<file path="config.mk">
export PLATFORM = ihp-sg13g2
export DESIGN_NAME = lcd_bus_reader
export DESIGN_NICKNAME = d
export VERILOG_FILES = /design/src/rtl/lcd_rd_pkg.sv /design/src/rtl/lcd_rd_timer.sv /design/src/rtl/lcd_bus_reader.sv
export SDC_FILE = /design/constraint.sdc
export NUM_CORES = 1
export LEC_CHECK = 0
export BUFFER_PORTS_ARGS = -buffer_cell sg13g2_buf_4
export CAP_MARGIN = 20
export CORE_AREA = 18 18 106 126
export DETAILED_ROUTE_END_ITERATION = 7
export DIE_AREA = 0 0 124 144
export GPL_ROUTABILITY_DRIVEN = 0
export HOLD_SLACK_MARGIN = 0.05
export PLACE_DENSITY_LB_ADDON = 0.3
export SLEW_MARGIN = 20
export SYNTH_ARGS = -nofsm -noshare
export SYNTH_HDL_FRONTEND = slang
export SYNTH_SLANG_ARGS = --single-unit
</file>
<file path="constraint.sdc">
create_clock -name iCLK -period 1.61 [get_ports iCLK]
set_input_delay 0.2415 -clock iCLK [delete_from_list [all_inputs] [get_ports iCLK]]
set_output_delay 0.2415 -clock iCLK [all_outputs]
set_load 0.03 [all_outputs]
</file>
<file path="src/rtl/lcd_rd_pkg.sv">
// Shared constants for the HD44780 read engine: op codes, FSM state codes and
// default 50 MHz bus timing.
package lcd_rd_pkg;

  localparam logic [1:0] OP_STATUS = 2'b00;
  localparam logic [1:0] OP_DATA   = 2'b01;
  localparam logic [1:0] OP_POLL   = 2'b10;

  typedef logic [2:0] state_t;
  localparam state_t ST_IDLE     = 3'd0;
  localparam state_t ST_WAIT_GNT = 3'd1;
  localparam state_t ST_SETUP    = 3'd2;
  localparam state_t ST_EN_HI    = 3'd3;
  localparam state_t ST_EN_LO    = 3'd4;
  localparam state_t ST_DONE     = 3'd5;

  localparam int T_AS_DEF     = 3;
  localparam int T_PW_DEF     = 13;
  localparam int T_REC_DEF    = 13;
  localparam int POLL_MAX_DEF = 1000;
  localparam int BF_BIT       = 7;

  // Reserved op 11 (and op 10 when polling is not built) degrade to a status read.
  function automatic logic [1:0] map_op(input logic [1:0] op, input logic poll_en);
    case (op)
      OP_DATA: map_op = OP_DATA;
      OP_POLL: map_op = poll_en ? OP_POLL : OP_STATUS;
      default: map_op = OP_STATUS;
    endcase
  endfunction

endpackage

</file>
<file path="src/rtl/lcd_rd_timer.sv">
// Loadable 8-bit down-counter; done_o marks the last cycle of a loaded phase.
module lcd_rd_timer (
  input  logic       clk_i,
  input  logic       rst_i,
  input  logic       load_i,
  input  logic [7:0] load_val_i,
  output logic       done_o
);

  logic [7:0] cnt_q;
  logic [7:0] cnt_d;

  // Load has priority; otherwise count down and rest at zero.
  always_comb begin
    cnt_d = cnt_q;
    if (load_i) begin
      cnt_d = load_val_i;
    end else if (cnt_q != 8'd0) begin
      cnt_d = cnt_q - 8'd1;
    end else begin
      cnt_d = cnt_q;
    end
  end

  // Counter register.
  always_ff @(posedge clk_i or posedge rst_i) begin
    if (rst_i) begin
      cnt_q <= 8'd0;
    end else begin
      cnt_q <= cnt_d;
    end
  end

  assign done_o = (cnt_q == 8'd1);

endmodule

</file>
<file path="src/rtl/lcd_bus_reader.sv">
// HD44780 read-cycle engine (busy flag / DDRAM-CGRAM data) behind a bus request/grant.
// Build option: define LCD_RD_POLL_EN to make op 10 poll until the busy flag clears.
module lcd_bus_reader
  import lcd_rd_pkg::*;
#(
  parameter int T_AS     = T_AS_DEF,
  parameter int T_PW     = T_PW_DEF,
  parameter int T_REC    = T_REC_DEF,
  parameter int POLL_MAX = POLL_MAX_DEF
) (
  input  logic       iCLK,
  input  logic       rst,
  input  logic       req_valid,
  output logic       req_ready,
  input  logic [1:0] req_op,
  output logic       rsp_valid,
  output logic [7:0] rsp_data,
  output logic       rsp_bf,
  output logic       rsp_err,
  output logic       bus_req,
  input  logic       bus_gnt,
  output logic       lcd_rs,
  output logic       lcd_rw,
  output logic       lcd_en,
  input  logic [7:0] lcd_data_in
);

  if (T_AS < 1 || T_AS > 255 || T_PW < 1 || T_PW > 255 || T_REC < 1 || T_REC > 255 ||
      POLL_MAX < 1 || POLL_MAX > 65535) begin : g_param_err
    $error("lcd_bus_reader: parameter out of range");
  end

`ifdef LCD_RD_POLL_EN
  localparam logic POLL_EN = 1'b1;
`else
  localparam logic POLL_EN = 1'b0;
`endif

  state_t     state_q, state_d;
  logic [1:0] op_q, op_d;
  logic [7:0] data_q, data_d;
  logic [7:0] rsp_data_q, rsp_data_d;
  logic       rsp_bf_q, rsp_bf_d, rsp_err_q, rsp_err_d;
  logic       ready_q, rsp_valid_q, bus_req_q, rs_q, rw_q, en_q;
  logic       tmr_load_s, tmr_done_s;
  logic [7:0] tmr_val_s;
  logic       in_xfer_s, gnt_lost_s, retry_s, timeout_s, xfer_next_s;

  assign in_xfer_s  = (state_q == ST_SETUP) || (state_q == ST_EN_HI) || (state_q == ST_EN_LO);
  assign gnt_lost_s = in_xfer_s && !bus_gnt;

  lcd_rd_timer u_timer (
    .clk_i      (iCLK),
    .rst_i      (rst),
    .load_i     (tmr_load_s),
    .load_val_i (tmr_val_s),
    .done_o     (tmr_done_s)
  );

`ifdef LCD_RD_POLL_EN
  localparam logic [15:0] POLL_MAX_W = 16'(POLL_MAX);
  logic [15:0] poll_cnt_q, poll_cnt_d;

  // The attempt count starts at 1 for the first read; a busy read retries until the limit.
  always_comb begin
    poll_cnt_d = poll_cnt_q;
    retry_s    = 1'b0;
    timeout_s  = 1'b0;
    if (state_q == ST_IDLE) begin
      poll_cnt_d = 16'd1;
    end else if ((state_q == ST_EN_LO) && tmr_done_s && !gnt_lost_s &&
                 (op_q == OP_POLL) && data_q[BF_BIT]) begin
      if (poll_cnt_q < POLL_MAX_W) begin
        retry_s    = 1'b1;
        poll_cnt_d = poll_cnt_q + 16'd1;
      end else begin
        timeout_s  = 1'b1;
      end
    end else begin
      poll_cnt_d = poll_cnt_q;
    end
  end

  // Poll attempt counter.
  always_ff @(posedge iCLK or posedge rst) begin
    if (rst) begin
      poll_cnt_q <= 16'd0;
    end else begin
      poll_cnt_q <= poll_cnt_d;
    end
  end
`else
  assign retry_s   = 1'b0;
  assign timeout_s = 1'b0;
`endif

  // Read-cycle sequencing and response capture.
  always_comb begin
    state_d    = state_q;
    op_d       = op_q;
    data_d     = data_q;
    rsp_data_d = rsp_data_q;
    rsp_bf_d   = rsp_bf_q;
    rsp_err_d  = rsp_err_q;
    tmr_load_s = 1'b0;
    tmr_val_s  = 8'd0;
    case (state_q)
      ST_IDLE: begin
        if (req_valid && ready_q) begin
          op_d    = map_op(req_op, POLL_EN);
          state_d = ST_WAIT_GNT;
        end else begin
          state_d = ST_IDLE;
        end
      end
      ST_WAIT_GNT: begin
        if (bus_gnt) begin
          tmr_load_s = 1'b1;
          tmr_val_s  = 8'(T_AS);
          state_d    = ST_SETUP;
        end else begin
          state_d    = ST_WAIT_GNT;
        end
      end
      ST_SETUP, ST_EN_HI, ST_EN_LO: begin
        if (gnt_lost_s) begin
          state_d    = ST_DONE;
          rsp_data_d = 8'h00;
          rsp_bf_d   = 1'b0;
          rsp_err_d  = 1'b1;
        end else if (!tmr_done_s) begin
          state_d    = state_q;
        end else if (state_q == ST_SETUP) begin
          tmr_load_s = 1'b1;
          tmr_val_s  = 8'(T_PW);
          state_d    = ST_EN_HI;
        end else if (state_q == ST_EN_HI) begin
          data_d     = lcd_data_in;
          tmr_load_s = 1'b1;
          tmr_val_s  = 8'(T_REC);
          state_d    = ST_EN_LO;
        end else if (retry_s) begin
          tmr_load_s = 1'b1;
          tmr_val_s  = 8'(T_AS);
          state_d    = ST_SETUP;
        end else begin
          state_d    = ST_DONE;
          rsp_data_d = data_q;
          rsp_bf_d   = (op_q != OP_DATA) && data_q[BF_BIT];
          rsp_err_d  = timeout_s;
        end
      end
      ST_DONE: state_d = ST_IDLE;
      default: state_d = ST_IDLE;
    endcase
  end

  assign xfer_next_s = (state_d == ST_SETUP) || (state_d == ST_EN_HI) || (state_d == ST_EN_LO);

  // State, data and output registers; pin levels follow the next state.
  always_ff @(posedge iCLK or posedge rst) begin
    if (rst) begin
      state_q     <= ST_IDLE;
      op_q        <= 2'b00;
      data_q      <= 8'h00;
      rsp_data_q  <= 8'h00;
      rsp_bf_q    <= 1'b0;
      rsp_err_q   <= 1'b0;
      ready_q     <= 1'b0;
      rsp_valid_q <= 1'b0;
      bus_req_q   <= 1'b0;
      rs_q        <= 1'b0;
      rw_q        <= 1'b0;
      en_q        <= 1'b0;
    end else begin
      state_q     <= state_d;
      op_q        <= op_d;
      data_q      <= data_d;
      rsp_data_q  <= rsp_data_d;
      rsp_bf_q    <= rsp_bf_d;
      rsp_err_q   <= rsp_err_d;
      ready_q     <= (state_d == ST_IDLE);
      rsp_valid_q <= (state_d == ST_DONE);
      bus_req_q   <= (state_d == ST_WAIT_GNT) || xfer_next_s;
      rs_q        <= xfer_next_s && op_d[0];
      rw_q        <= xfer_next_s;
      en_q        <= (state_d == ST_EN_HI);
    end
  end

  // Pins are released combinationally the moment the grant disappears.
  assign req_ready = ready_q;
  assign rsp_valid = rsp_valid_q;
  assign rsp_data  = rsp_data_q;
  assign rsp_bf    = rsp_bf_q;
  assign rsp_err   = rsp_err_q;
  assign bus_req   = bus_req_q && !gnt_lost_s;
  assign lcd_rs    = rs_q && bus_gnt;
  assign lcd_rw    = rw_q && bus_gnt;
  assign lcd_en    = en_q && bus_gnt;

endmodule

</file>
<file path="ihp-sg13g2_excerpts/config.mk">
# From ihp-sg13g2/config.mk (excerpt)
# A value set with ?= is a default, which the design's own settings replace.
export DONT_USE_CELLS += \
sg13g2_lgcp_1 \
sg13g2_sighold \
sg13g2_slgcp_1 \
sg13g2_dfrbp_2
export IO_PLACER_V ?= Metal2
export IO_PLACER_H ?= Metal3
export MIN_ROUTING_LAYER    ?= Metal2
export MAX_ROUTING_LAYER    ?= Metal5
</file>
<file path="ihp-sg13g2_excerpts/tech.lef">
# From ihp-sg13g2/lef/sg13g2_tech.lef (excerpt)
LAYER Metal2
  TYPE ROUTING ;
  DIRECTION VERTICAL ;
  PITCH 0.48 ;
  WIDTH 0.20 ;
END Metal2
LAYER Metal3
  TYPE ROUTING ;
  DIRECTION HORIZONTAL ;
  PITCH 0.42 ;
  WIDTH 0.20 ;
END Metal3
LAYER Metal4
  TYPE ROUTING ;
  DIRECTION VERTICAL ;
  PITCH 0.48 ;
  WIDTH 0.20 ;
END Metal4
LAYER Metal5
  TYPE ROUTING ;
  DIRECTION HORIZONTAL ;
  PITCH 0.42 ;
  WIDTH 0.20 ;
END Metal5
# From ihp-sg13g2/lef/sg13g2_stdcell.lef (excerpt)
SITE CoreSite
  CLASS CORE ;
  SIZE 0.48 BY 3.78 ;
END CoreSite
</file>
<file path="ihp-sg13g2_excerpts/setRC.tcl">
# From ihp-sg13g2/setRC.tcl (excerpt)
# Resistance in kohm and capacitance in pF, per um of wire. Final timing uses extracted values instead.
set_layer_rc -layer Metal2 -resistance 2.53519E-03 -capacitance 1.69121E-04
set_layer_rc -layer Metal3 -resistance 1.54329E-03 -capacitance 1.82832E-04
set_layer_rc -layer Metal4 -resistance 6.31424E-04 -capacitance 1.66454E-04
set_layer_rc -layer Metal5 -resistance 6.84051E-04 -capacitance 8.57431E-05
set_wire_rc -signal -resistance 2.07259E-03 -capacitance 1.73072E-04
set_wire_rc -clock -resistance 2.48603E-03 -capacitance 1.44812E-04
</file>
<file path="ihp-sg13g2_excerpts/cells.lib">
/* An excerpt, not the whole library; the values are those that the flow read. It holds, for a
   selection of cell families, the type with the most instances after synthesis of run 1. It also
   covers part of the worst setup path after layout of run 1. Some of that path's arcs have their
   delay table, with only the index points near the path's slews and loads. Where several tables fit
   an arc's edges, the slowest sets its delay; tables that set no delay on this path are left out.
   Everything else is left out. */
/* ihp-sg13g2/lib/sg13g2_stdcell_typ_1p20V_25C.lib */
library (sg13g2_stdcell_typ_1p20V_25C) {
  delay_model : table_lookup;
  capacitive_load_unit (1,pf);
  leakage_power_unit : "1pW";
  time_unit : "1ns";
  voltage_unit : "1V";
  nom_temperature : 25;
  nom_voltage : 1.2;
  operating_conditions (sg13g2_stdcell_typ_1p20V_25C) {
    process : 1;
    temperature : 25;
    voltage : 1.2;
  }
  lu_table_template (TIMING_DELAY_7x7ds1) {
    variable_1 : input_net_transition;
    variable_2 : total_output_net_capacitance;
  }
  cell (sg13g2_and4_2) {
    area : 16.3296;
    pin (X) {
      direction : "output";
      function : "(A*B*C*D)";
      timing () {
        related_pin : "C";
        timing_sense : positive_unate;
        timing_type : combinational;
        cell_rise (TIMING_DELAY_7x7ds1) {
          index_1 ("0.0966, 0.174, 0.3294, 0.6408");
          index_2 ("0.001, 0.0468");
          values ( \
            "0.193103, 0.292539", \
            "0.216531, 0.317117", \
            "0.254728, 0.358528", \
            "0.314731, 0.423901" \
          );
        }
      }
    }
    pin (A) {
      direction : "input";
      capacitance : 0.00237367;
    }
    pin (B) {
      direction : "input";
      capacitance : 0.00249258;
    }
    pin (C) {
      direction : "input";
      capacitance : 0.00249039;
    }
    pin (D) {
      direction : "input";
      capacitance : 0.0024971;
    }
  }
  cell (sg13g2_buf_1) {
    area : 7.2576;
    pin (X) {
      direction : "output";
      function : "A";
      timing () {
        related_pin : "A";
        timing_sense : positive_unate;
        timing_type : combinational;
        cell_fall (TIMING_DELAY_7x7ds1) {
          index_1 ("0.0186, 0.0966");
          index_2 ("0.039, 0.0648");
          values ( \
            "0.142774, 0.200168", \
            "0.177085, 0.234525" \
          );
        }
      }
    }
    pin (A) {
      direction : "input";
      capacitance : 0.00226339;
    }
  }
  cell (sg13g2_dfrbpq_1) {
    area : 48.9888;
    cell_leakage_power : 510.516;
    pin (Q) {
      direction : "output";
      function : "IQ";
      timing () {
        related_pin : "CLK";
        timing_sense : non_unate;
        timing_type : rising_edge;
        cell_fall (TIMING_DELAY_7x7ds1) {
          index_1 ("0.0186, 0.0966");
          index_2 ("0.001, 0.0234");
          values ( \
            "0.154285, 0.209118", \
            "0.191894, 0.246853" \
          );
        }
      }
    }
    pin (CLK) {
      direction : "input";
      capacitance : 0.00276968;
    }
    pin (D) {
      direction : "input";
      capacitance : 0.00141962;
    }
    pin (RESET_B) {
      direction : "input";
      capacitance : 0.00508666;
    }
    ff (IQ,IQN) {
      clear : "RESET_B'";
      clocked_on : "CLK";
      next_state : "D";
    }
  }
  cell (sg13g2_mux2_1) {
    area : 18.144;
    cell_leakage_power : 246.339;
    pin (X) {
      direction : "output";
      function : "(!S*A0)+(S*A1)";
      timing () {
        related_pin : "S";
        timing_sense : negative_unate;
        timing_type : combinational;
        when : "(A0 * !A1)";
        cell_rise (TIMING_DELAY_7x7ds1) {
          index_1 ("0.0966, 0.174, 0.3294");
          index_2 ("0.001, 0.0234");
          values ( \
            "0.148863, 0.218209", \
            "0.169573, 0.238893", \
            "0.198968, 0.268352" \
          );
        }
      }
    }
    pin (A0) {
      direction : "input";
      capacitance : 0.00278055;
    }
    pin (A1) {
      direction : "input";
      capacitance : 0.00288461;
    }
    pin (S) {
      direction : "input";
      capacitance : 0.00505031;
    }
  }
  cell (sg13g2_nand2_1) {
    area : 7.2576;
    cell_leakage_power : 81.2456;
    pin (Y) {
      direction : "output";
      function : "!(A*B)";
    }
    pin (A) {
      direction : "input";
      capacitance : 0.00288593;
    }
    pin (B) {
      direction : "input";
      capacitance : 0.00297812;
    }
  }
  cell (sg13g2_nand4_1) {
    area : 10.8864;
    pin (Y) {
      direction : "output";
      function : "!(A*B*C*D)";
      timing () {
        related_pin : "C";
        timing_sense : negative_unate;
        timing_type : combinational;
        cell_fall (TIMING_DELAY_7x7ds1) {
          index_1 ("0.0186, 0.0966");
          index_2 ("0.001, 0.0234");
          values ( \
            "0.0791897, 0.257114", \
            "0.10484, 0.287102" \
          );
        }
      }
    }
    pin (A) {
      direction : "input";
      capacitance : 0.00287103;
    }
    pin (B) {
      direction : "input";
      capacitance : 0.00301034;
    }
    pin (C) {
      direction : "input";
      capacitance : 0.00302907;
    }
    pin (D) {
      direction : "input";
      capacitance : 0.00299934;
    }
  }
  cell (sg13g2_nor4_2) {
    area : 21.7728;
    pin (Y) {
      direction : "output";
      function : "!(A+B+C+D)";
      timing () {
        related_pin : "B";
        timing_sense : negative_unate;
        timing_type : combinational;
        cell_rise (TIMING_DELAY_7x7ds1) {
          index_1 ("0.0186, 0.0966");
          index_2 ("0.001, 0.0468, 0.078");
          values ( \
            "0.106402, 0.381209, 0.565723", \
            "0.131772, 0.407908, 0.592791" \
          );
        }
      }
    }
    pin (A) {
      direction : "input";
      capacitance : 0.00575888;
    }
    pin (B) {
      direction : "input";
      capacitance : 0.00571716;
    }
    pin (C) {
      direction : "input";
      capacitance : 0.00567206;
    }
    pin (D) {
      direction : "input";
      capacitance : 0.00553397;
    }
  }
  cell (sg13g2_o21ai_1) {
    area : 9.072;
    cell_leakage_power : 126.64;
    pin (Y) {
      direction : "output";
      function : "!((A1+A2)*B1)";
    }
    pin (A1) {
      direction : "input";
      capacitance : 0.00337155;
    }
    pin (A2) {
      direction : "input";
      capacitance : 0.0033406;
    }
    pin (B1) {
      direction : "input";
      capacitance : 0.00320963;
    }
  }
}
</file>
Word level (Yosys, flattened, before mapping) --
Index checks and enable logic that the tools add are counted.
Word-level totals: flip-flop bits (word level) 36, input bits 14, output and inout port bits 16, logic and storage cells 89
Cells by class: add/sub/neg operators 1, equality and inequality tests 14, multiplexer cells 36, bitwise logic cells 2, reduce and logical (&&, ||, !) cells 23
Operator list (count):
- two-way mux 8 bit | 6
- two-way mux 1 bit | 18
- two-way mux 4 bit | 4
- == test 3 x 2 -> 1 bit, second input constant | 4
- == test 3 bit, second input constant | 3
- two-way mux 3 bit | 3
- one-hot mux 3 bit (3 select lines) | 1
- == test 8 x 1 -> 1 bit, second input constant | 1
- logical AND 1 bit | 8
- one-hot mux 4 bit (2 select lines) | 1
- nonzero test 8 bit | 1
- subtractor 8 x 1 -> 8 bit, second input constant | 1
- == test 3 x 1 -> 1 bit, second input constant | 2
- logical NOT 3 bit | 2
- logical OR 1 bit | 5
- AND reduction 5 bit | 1
- two-way mux 2 bit | 2
- != test 2 bit, second input constant | 2
- AND reduction 4 bit | 1
- nonzero test 2 bit | 2
- OR reduction 3 bit | 1
- == test 2 x 1 -> 1 bit, second input constant | 1
- logical NOT 1 bit | 2
- inverter 1 bit | 2
- 2 further kinds | 2

Depth between registers and ports, before layout --
Gate-level depths: netlist of run 1.
depth after elaboration 10, depth in mapped cells 6

Hierarchy --
Synthesis of run 1 repeated with hierarchy kept, for this count alone.
Unflattened totals: cells, all modules 191, area, all modules 3365.5 um^2
Modules (own cells, without submodules):
- lcd_bus_reader | times used 1, cells each 134, area each 2518.3 um^2, sequential area each 1371.7 um^2
- lcd_rd_timer | times used 1, cells each 57, area each 847.1 um^2, sequential area each 391.9 um^2

Worst setup path after synthesis of run 1 --
Ideal clock, no wire load.
path type reg2reg, from reg u_timer.cnt_q[6], to reg data_q[7], setup time 0.118 ns, arrival time 0.990 ns, data required time 1.492 ns, slack 0.502 ns, cell stages (with the launch flop) 6, period minus slack after synthesis 1.108 ns, path through dfrbpq_1 nor4_2 and4_2 nand4_1 buf_4 mux2_1
On the way: longest elaborated chain between the ends 2
Ends and longest elaborated chain:
- start, declared | RTL line lcd_rd_timer.sv:10 | logic [7:0] cnt_q;
- start signal, assigned | RTL line lcd_rd_timer.sv:30 | cnt_q <= cnt_d;
- == test 8 x 1 -> 1 bit | RTL line lcd_rd_timer.sv:34 | assign done_o = (cnt_q == 8'd1);
- AND reduction 5 bit (no source line)
- end signal, assigned | RTL line lcd_bus_reader.sv:178 | data_q <= data_d;
- end, declared | RTL line lcd_bus_reader.sv:41 | logic [7:0] data_q, data_d;
Every way passes these cells. A chain may end at the register's enable or synchronous reset.

Final worst setup path of run 1 --
Same ends and word-level chain as after synthesis.

Use of the excerpt's cells after synthesis of run 1 --
Instances and area:
- dfrbpq_1 | count 36, area of all instances 1763.6 um^2
- nand2_1 | count 20, area of all instances 145.2 um^2
- o21ai_1 | count 17, area of all instances 154.2 um^2
- mux2_1 | count 10, area of all instances 181.4 um^2
- nand4_1 | count 10, area of all instances 108.9 um^2
- buf_1 | count 3, area of all instances 21.8 um^2
- nor4_2 | count 1, area of all instances 21.8 um^2
- and4_2 | count 1, area of all instances 16.3 um^2
- other types (21) | count 68, area of all instances 694.9 um^2
- total | count 166, area of all instances 3108.0 um^2

Worst setup path after layout of run 1, arc by arc --
Loads are pin plus wire capacitance. Wire resistance can move a delay away from a plain table lookup.
Start of the path: path type reg2reg, launch clock arrival 0.2256 ns
Arc by arc:
- dfrbpq_1 | timing arc CLK->Q, transitions rise->fall, wire delay to the input 0.0000 ns, input slew 0.0412 ns, load capacitance 0.0173 pF, arc delay 0.2050 ns
- nor4_2 | timing arc B->Y, transitions fall->rise, wire delay to the input 0.0001 ns, input slew 0.0609 ns, load capacitance 0.0234 pF, arc delay 0.2549 ns
- and4_2 | timing arc C->X, transitions rise->rise, wire delay to the input 0.0005 ns, input slew 0.2482 ns, load capacitance 0.0266 pF, arc delay 0.2916 ns
- nand4_1 | timing arc C->Y, transitions rise->fall, wire delay to the input 0.0003 ns, input slew 0.0894 ns, load capacitance 0.0027 pF, arc delay 0.1166 ns
- buf_1 | timing arc A->X, transitions fall->fall, wire delay to the input 0.0000 ns, input slew 0.0763 ns, load capacitance 0.0507 pF, arc delay 0.1935 ns
- mux2_1 | timing arc S->X, transitions fall->rise, wire delay to the input 0.0003 ns, input slew 0.1613 ns, load capacitance 0.0031 pF, arc delay 0.1726 ns
End of the path: arrival time 1.4610 ns, data required time 1.7209 ns, slack 0.2599 ns

==> results.md, run 1 <==
- Status: finished clean
- Crit path kind: flop to flop
- Post-cts resize count: 0
- Pleak: 0.363 uW
- Congestion Overflow GR: 0
- Area share of the largest cell type after synthesis: 56.7%
- Final setup fails: 0
- Register bit total from synthesis: 36
- RSZ-0062 raised after global routing: no
- Clock buffer depth: 2
- Sequential share of power: 59.8%
- Cts bufs inserted: 9
- Initial antenna violation count: 0
- Max stage delay on crit path: 290 ps
- Via count: 1266
- Metal4 wire len: 24 um
- Die Y-Extent: 144 um
- Vias in the first global route: 1347
- Worst Path Required: 1720 ps
- Hold-fix buffers at CTS: 0
- VDD IR max: 5.06 mV
- Max-fanout violation count: 0
- Final Hold Viols: 0
- Drt drc: 0
- Worst-path fanout max: 8
- Final Max Tran Viols: 0
- Die area: 17900 sq um
- Largest net degree at the start of global routing: 9
- Layout Nets: 226
- Hold/Removal Path Class: input port to flop
- Synthesized Nets: 180
- Critical path launch point type: flop
- Slowest-stage cell, CP: and4_2
- Period utilization: 83.9%
- CTS tree: done
- Postcts setup bufs: 0
- Final std cells w/o fill: 214
- Clk pwr share: 15.3%
- First-pass GRT wire length: 8380 um
- Crit path max-delay family: simple AND/OR/NAND/NOR gates
- Ys Warns: 1
- # Taps: 0
- Worst Path Buf+Inv: 1
- GRT Total Usage: 4.27%
- Post-Place Cells: 201
- P_sw: 707 uW
- WL Metal3: 2180 um
- Max_cap viols: 0
- Most frequent cell after synthesis: dfrbpq_1
- Share of cells above drive strength 1: 19.6%
- Final HPWL DP: 3940 um
- Register area share after synthesis: 56.7%
- CORE AREA: 9250 sq um
- Initial DRC count: 81
- Clock transition at path regs: 40 ps
- Logic pwr share: 24.9%
- Pint: 2080 uW
- Power Density: 762 nW/um^2
- Wl on Metal2: 2860 um
- Slew headroom: 87.4%
- Crit. End Element: flop
- Die width: 124 um
- Ant diodes: 0
- Post-layout minimum cycle time: 1350 ps
- Worst Clk Skew: 5.68 ps
- Site Rows: 28
- Remaining antenna violation count: 0
- Crit path DAT: 1460 ps
- CTS H-tree lvls: 3
- Initial Util: 33.6%
- Avg Inst Size Synth: 18.7 sq um
- Ports: 30
- Area contributors post-synth: dfrbpq_1, mux2_1, o21ai_1, nand2_1, nand4_1
- Root buf cell: buf_4
- Synth cell types: 29
- Clock sinks: 36
- Commonest cells post-synth: dfrbpq_1, nand2_1, o21ai_1
- Drt wl/cell: 23.7 um
- Pre-antenna DRT Iters: 4
- Vias per Instance: 5.92
- Fmax: 741 MHz
- Mapped Area: 3110 sq um
- Setup_tns: 0 ps
- Post-Syn Instances: 166
- Top_reg_cell synth: dfrbpq_1
- # port buffers: 29
- Area leader, netlist: dfrbpq_1
- Measured slew at the worst slew-check pin: 315 ps
- Sw frac: 25.4%
- Area Growth Syn to Fin: 17.5%
- Post-Route WL: 5060 um
- Clock latency on the worst-skew pair: 230 ps
- CP cell instances: nor4_2, and4_2, nand4_1, buf_1, mux2_1
## logic make-up (layout without fill, tap and decap cells)
kind of cell	after synthesis	count (layout)	synth area share (%)
AO/OA/AOI/OAI	27	27	8.17
XOR/XNOR	2	2	0.934
buffers and inverters	16	64	5.72
flip-flops	36	36	56.7
multiplexers	10	10	5.84
AND/OR/NAND/NOR	75	75	22.6
## worst paths after layout
kind	start	end	slack, ps	cells after the start
max in group asynchronous	rst	rsp_data[2]	890	4
min in group asynchronous	rst	u_timer.cnt_q[7]	300	2
worst min register to register	rsp_data[2]	rsp_data[2]	290	2
worst min-delay path	lcd_data_in[5]	data_q[5]	200	2
worst max register to register	u_timer.cnt_q[6]	data_q[7]	260	5
worst max-delay path	u_timer.cnt_q[6]	data_q[7]	260	5
## registers in the layout, indices dropped and copies added, names as in the netlist, 3 cells and up
register       flops
data_q             8
rsp_data           8
u_timer.cnt_q      8
state_q            3
## cell usage in the layout, fill, tap and decap left out, types with 4 or more instances in the layout
cell      count
buf_4        38
dfrbpq_1     36
nand2_1      20
o21ai_1      17
buf_1        15
inv_1        11
and2_1       10
mux2_1       10
nand4_1      10
a21oi_1       7
nor2_1        6
nor3_1        6
nor2b_1       6
nand3_1       4
## cell type report
| cell class | instances | area (sq um) |
|---|---|---|
| sequential | 36 | 1760 |
| fill | 603 | 5600 |
| clock inverter | 4 | 21.8 |
| clock buffer | 9 | 131 |
| multi-input combinational | 114 | 1170 |
| timing repair buffer | 44 | 530 |
| inverter | 7 | 38.1 |
## through the flow
| step | utilization [%] | total power (uW) | setup slack [ps] | instance area (sq um) | hold WS (ps) |
|---|---|---|---|---|---|
| floorplan | - | 2220 | 502 | 3110 | 269 |
| global placement | 37.8 | 2370 | 315 | 3500 | 283 |
| detailed placement | 37.8 | 2380 | 244 | 3500 | 286 |
| CTS | 39.5 | 2800 | 232 | 3650 | 198 |
| global route | 39.5 | 2940 | 112 | 3650 | 180 |
| finish | 39.5 | 2780 | 260 | 3650 | 203 |
## power by group through the flow
stage	sequential, uW	clock (uW)	combinational [uW]
final	1660	424	694
after detailed placement	1680	0	700
after CTS	1670	433	705
after floorplan	1690	0	536
after global placement	1680	0	694
after global routing	1690	478	778
## metal layers
metal   global-route usage [%]  share of wire [%]
Metal5                       0                  0
Metal4                       0               0.47
Metal2                    11.1                 56
Metal3                    6.52                 43
(Power assumes the default switching activity.)
==> run 2: changes to the inputs <==
--- a/config.mk
+++ b/config.mk
@@ -5,11 +5,12 @@
 export SDC_FILE = /design/constraint.sdc
 export NUM_CORES = 1
 export LEC_CHECK = 0
+export ABC_AREA = 1
 export BUFFER_PORTS_ARGS = -buffer_cell sg13g2_buf_4
 export CAP_MARGIN = 20
-export CORE_AREA = 18 18 106 126
+export CORE_AREA = 18 18 105 125
 export DETAILED_ROUTE_END_ITERATION = 7
-export DIE_AREA = 0 0 124 144
+export DIE_AREA = 0 0 123 143
 export GPL_ROUTABILITY_DRIVEN = 0
 export HOLD_SLACK_MARGIN = 0.05
 export PLACE_DENSITY_LB_ADDON = 0.3
==> constraint.sdc (replaced) <==
create_clock -name iCLK -period 1.3 [get_ports iCLK]
set_input_delay 0.195 -clock iCLK [delete_from_list [all_inputs] [get_ports iCLK]]
set_output_delay 0.195 -clock iCLK [all_outputs]
set_load 0.03 [all_outputs]
==> results.md, run 2 <==
- Final Hold Viols: 0
- Clock latency on the worst-skew pair: 230 ps
- Remaining antenna violation count: 0
- Largest net degree at the start of global routing: 9
- Crit path kind: flop to output port
- Congestion Overflow GR: 0
- Area share of the largest cell type after synthesis: 58.1%
- Initial Util: 33.2%
- Metal2 Use GR: 11.7%
- Pint: 2740 uW
- Root buf cell: buf_4
- RSZ-0062 raised after global routing: no
- Slew headroom: 89.9%
- Site Rows: 28
- Power Density: 1030 nW/um^2
- Pre-antenna DRT Iters: 4
- Final Max Tran Viols: 0
- Reg2reg end: rsp_bf
- GRT Total Usage: 4.22%
- Commonest non-fill, non-tap cell in the layout: buf_4
- First-pass GRT wire length: 7900 um
- Ports: 30
- Final setup fails: 0
- VDD IR max: 6.52 mV
- Initial antenna violation count: 0
- Measured slew at the worst slew-check pin: 253 ps
- Clock buffer depth: 2
- Crit path DAT: 960 ps
- Via count: 1232
- Layout Nets: 239
- Synthesized Nets: 190
- P_sw: 989 uW
- Grt Metal3 use: 6.02%
- Sw frac: 26.5%
- Setup_tns: 0 ps
- Hold path start: lcd_data_in[0]
- Worst r2r src: state_q[0]
- Ys Warns: 1
- Gr busiest metal: Metal2
- Vias per Instance: 5.43
- Synth cell types: 22
- Worst Clk Skew: 6.26 ps
- Clock sinks: 36
- Area Growth Syn to Fin: 19.7%
- Register bit total from synthesis: 36
- Period utilization: 88.8%
- Metal4 usage: 0%
- Register area share after synthesis: 58.1%
- Fmax: 866 MHz
- Hold-fix buffers at CTS: 0
- Initial DRC count: 74
- Logic pwr share: 28.2%
- Die width: 123 um
- Die area: 17600 sq um
- Post-layout minimum cycle time: 1150 ps
- Share of cells above drive strength 1: 26.0%
- Post-Syn Instances: 176
- Commonest cells post-synth: dfrbpq_1, inv_1, nand2_1
- CTS tree: done
- WHS Endpoint: data_q[0]
- # port buffers: 29
- Ant diodes: 0
- CORE AREA: 9140 sq um
- Max_cap viols: 0
- Sequential share of power: 57.8%
- Hold/Removal Path Class: input port to flop
- Status: finished clean
- # Taps: 0
- Final HPWL DP: 3820 um
- Area contributors post-synth: dfrbpq_1, inv_1, nand2_1, mux2_1, nand3_1
- Postcts setup bufs: 0
- Max-fanout violation count: 0
- Fill count: 564
- Critical path launch point type: flop
- Worst-path fanout max: 6
- Post-Route WL: 4800 um
- Avg Inst Size Synth: 17.3 sq um
- Most frequent cell after synthesis: dfrbpq_1
- Vias in the first global route: 1310
- Most frequent cells in the layout: buf_4, inv_1, dfrbpq_1
- Crit. End Element: output port
- CTS H-tree lvls: 3
- Clk pwr share: 13.9%
- Drt wl/cell: 21.1 um
- Mapped Area: 3040 sq um
- Clock transition at path regs: 40 ps
- Total Power: 3730 uW
- Die Y-Extent: 143 um
- Drt drc: 0
- Hold Path Depth: 2
- Worst Path Required: 1110 ps
- Worst Reg2Reg Path Length in Cells: 8
- Pleak: 0.365 uW
- R2R Setup Slk: 190 ps
- Area leader, netlist: dfrbpq_1
- Top_reg_cell synth: dfrbpq_1
- Cts bufs inserted: 9
run 2: final cells by class:
type / count / area, sq um / share of cell area, %
Timing Repair Buffer: 41 / 512 / 14.1
Multi-Input combinational cell: 105 / 1020 / 28.1
Inverter: 32 / 181 / 4.99
Clock buffer: 9 / 131 / 3.59
Sequential cell: 36 / 1770 / 48.6
Clock inverter: 4 / 21.8 / 0.599
run 2: worst max-delay path by stage:
stage / startpoint / to / slack (ps)
finish: state_q[0] / bus_req / 150
global route: state_q[0] / bus_req / 30
CTS: state_q[1] / bus_req / 100
detailed placement: state_q[0] / rsp_data[0] / 130
global placement: state_q[0] / rsp_data[0] / 160
floorplan: rst / bus_req_q / 270
run 2: kinds of logic after synthesis:
group,synth area share (%)
flip-flops,58.1
buffers and inverters,8.30
multiplexers,4.78
AO/OA/AOI/OAI,7.88
AND/OR/NAND/NOR,21.0
run 2: repair_timing:
action	CTS	global route
endpoints found under the setup margin	1	7
resized for setup	1	4
hold endpoints to repair	0	0
run 2: metal layers:
layer / routed length (um) / up-vias / share of wire (%)
Metal1: - / 693 / -
Metal3: 1940 / 11 / 40
Metal4: 45 / 0 / 0.94
Metal2: 2810 / 528 / 59
Metal5: 0 / - / 0
run 2: stage by stage:
step	cell area (sq um)	worst slack (ps)	util, %	std cells	hold slack [ps]
3_3_place_gp	3480	161	38.1	215	279
2_1_floorplan	3040	272	-	176	258
4_1_cts	3630	99.1	39.7	227	147
3_5_place_dp	3480	130	38.1	215	285
5_1_grt	3640	27.2	39.8	227	130
6_report	3640	146	39.8	227	154
run 2: power by group through the flow:
stage | logic, uW | clock network, uW | registers, uW
after floorplan | 639 | 0 | 2250
after global placement | 1060 | 0 | 2170
after detailed placement | 1070 | 0 | 2180
after CTS | 1070 | 537 | 2160
after global routing | 1180 | 586 | 2190
final | 1050 | 520 | 2160
run 2: critical path, cell delays in order (launching register included):
cell and delay [ps]:
dfrbpq_2 230, nor2_2 50, nand2_2 40, nand2_1 80
nand2_2 80, inv_1 50, nor2b_1 80, buf_4 130
==> run 3: changes to the inputs <==
--- a/config.mk
+++ b/config.mk
@@ -9,6 +9,7 @@
 export BUFFER_PORTS_ARGS = -buffer_cell sg13g2_buf_4
 export CAP_MARGIN = 20
 export CORE_AREA = 18 18 105 125
+export CTS_CLUSTER_SIZE = 8
 export DETAILED_ROUTE_END_ITERATION = 7
 export DIE_AREA = 0 0 123 143
 export GPL_ROUTABILITY_DRIVEN = 0
==> constraint.sdc (replaced) <==
create_clock -name iCLK -period 1.09 [get_ports iCLK]
set_input_delay 0.1635 -clock iCLK [delete_from_list [all_inputs] [get_ports iCLK]]
set_output_delay 0.1635 -clock iCLK [all_outputs]
set_load 0.03 [all_outputs]
==> results.md, run 3 (same netlist as run 2, synthesis figures left out) <==
- Status: finished clean
- Ports: 30
- Fmax: 945 MHz
- Ant diodes: 0
- Initial Util: 33.2%
- Die area: 17600 sq um
- Remaining antenna violation count: 0
- Vias in the first global route: 1412
- Drt wl/cell: 20.0 um
- Total Power: 4670 uW
- Pre-antenna DRT Iters: 6
- Die Y-Extent: 143 um
- Clock latency on the worst-skew pair: 230 ps
- Area Growth Syn to Fin: 29.3%
- R2R Setup Slk: 30 ps
- Hold Path Depth: 2
- VDD IR max: 18.3 mV
- Layout Nets: 265
- Initial antenna violation count: 0
- Initial DRC count: 51
- Logic pwr share: 31.7%
- Share of cells above drive strength 1: 32.4%
- Worst Reg2Reg Path Length in Cells: 9
- CORE AREA: 9140 sq um
- Clock transition at path regs: 40 ps
- Worst r2r src: u_timer.cnt_q[5]
- Hold path start: lcd_data_in[0]
- Post-Route WL: 5070 um
- Critical path launch point type: flop
- Commonest non-fill, non-tap cell in the layout: buf_4
- P_sw: 1250 uW
- Root buf cell: buf_4
- Max_cap viols: 0
- Clock buffer depth: 2
- Largest net degree at the start of global routing: 9
- Max-fanout violation count: 0
- Pint: 3420 uW
- Worst Path Required: 1180 ps
- Crit path kind: flop to flop
- GRT Total Usage: 4.29%
- Clock sinks: 36
- # Taps: 0
- Final HPWL DP: 3840 um
- CTS tree: done
- Die width: 123 um
- Final Max Tran Viols: 0
- Placed inst area: 3570 sq um
- Power Density: 1190 nW/um^2
- Sw frac: 26.7%
- Period utilization: 97.0%
- Slew headroom: 92.2%
- Final setup fails: 0
- Cts bufs inserted: 9
- Vias per Instance: 5.17
- RSZ-0062 raised after global routing: yes
- Crit path DAT: 1150 ps
- WHS Endpoint: data_q[0]
- Pleak: 0.348 uW
- Site Rows: 28
- # port buffers: 29
- Clk pwr share: 13.3%
- Crit. End Element: flop
- Reg2reg end: rsp_data[2]
- Post-layout minimum cycle time: 1060 ps
- Via count: 1308
- Drt drc: 0
- Worst Clk Skew: 4.07 ps
- Most frequent cells in the layout: buf_4, inv_1, buf_1
- Measured slew at the worst slew-check pin: 195 ps
- Final Hold Viols: 0
- First-pass GRT wire length: 8190 um
- Sequential share of power: 55.0%
- Hold/Removal Path Class: input port to flop
- Worst-path fanout max: 6
- Area of all placed cells without fillers: 3930 sq um
- Congestion Overflow GR: 0
- CTS H-tree lvls: 3
[run 3: changes by cell type in the layout (fill, tap and decap cells not counted), sizes merged]
cell / change
buf: +26
[run 3: how the worst max path moves through the flow]
stage | start | endpoint | cells past startpoint
after detailed placement | u_timer.cnt_q[7] | rsp_data[2] | 9
after global placement | state_q[1] | rsp_data[0] | 9
final | u_timer.cnt_q[5] | rsp_data[2] | 9
after CTS | u_timer.cnt_q[7] | rsp_data[2] | 9
after floorplan | rst | bus_req_q | 1
after global routing | u_timer.cnt_q[3] | rsp_data[7] | 9
[run 3: area by class of cell]
cell class	count	area (sq um)
clock buffer	9	131
fill	572	5220
sequential	36	1780
timing repair buffer	67	762
clock inverter	4	21.8
inverter	32	187
multi-input combinational	105	1050
[run 3: metrics by stage]
stage                     instances  TNS, ps  setup WS, ps  utilization, %  hold WS (ps)
after detailed placement        224     -129         -38.3            39.0           284
after floorplan                 176        0          93.4               -           258
after global placement          224    -67.5         -28.5            39.0           275
after global routing            253     -549         -74.0            42.9           100
final                           253        0          32.3            42.9           125
after CTS                       237    -8.76         -6.23            40.8           113
[run 3: per-layer routing]
| layer | vias up | wire (um) | GRT usage [%] |
|---|---|---|---|
| Metal4 | 0 | 37 | 0 |
| Metal2 | 551 | 3000 | 11.6 |
| Metal5 | - | 0 | 0 |
| Metal1 | 745 | - | - |
| Metal3 | 12 | 2030 | 6.38 |
[run 3: power by group through the flow]
| stage | clock network, uW | logic (uW) | registers [uW] |
|---|---|---|---|
| final | 621 | 1480 | 2570 |
| after global routing | 690 | 1660 | 2610 |
| after CTS | 642 | 1330 | 2570 |
| after detailed placement | 0 | 1320 | 2580 |
| after global placement | 0 | 1320 | 2570 |
| after floorplan | 0 | 762 | 2690 |
[run 3: critical path: stages, from the launching register on]
cell and delay (ps):
dfrbpq_1 190, nor2_2 80, nand2_2 90, inv_2 40, nand2_2 90, nand2_2 50, and2_2 150, buf_4 120
nand3_1 70, o21ai_1 60
[run 3: repair_timing]
item                                    4_1_cts  5_1_grt
pin swaps                                     0       11
endpoints found under the setup margin        8       23
hold buffers                                  0        0
hold endpoints to repair                      0        0
cloned                                        0        0
resized for setup                             4       20
setup buffers                                 0       16
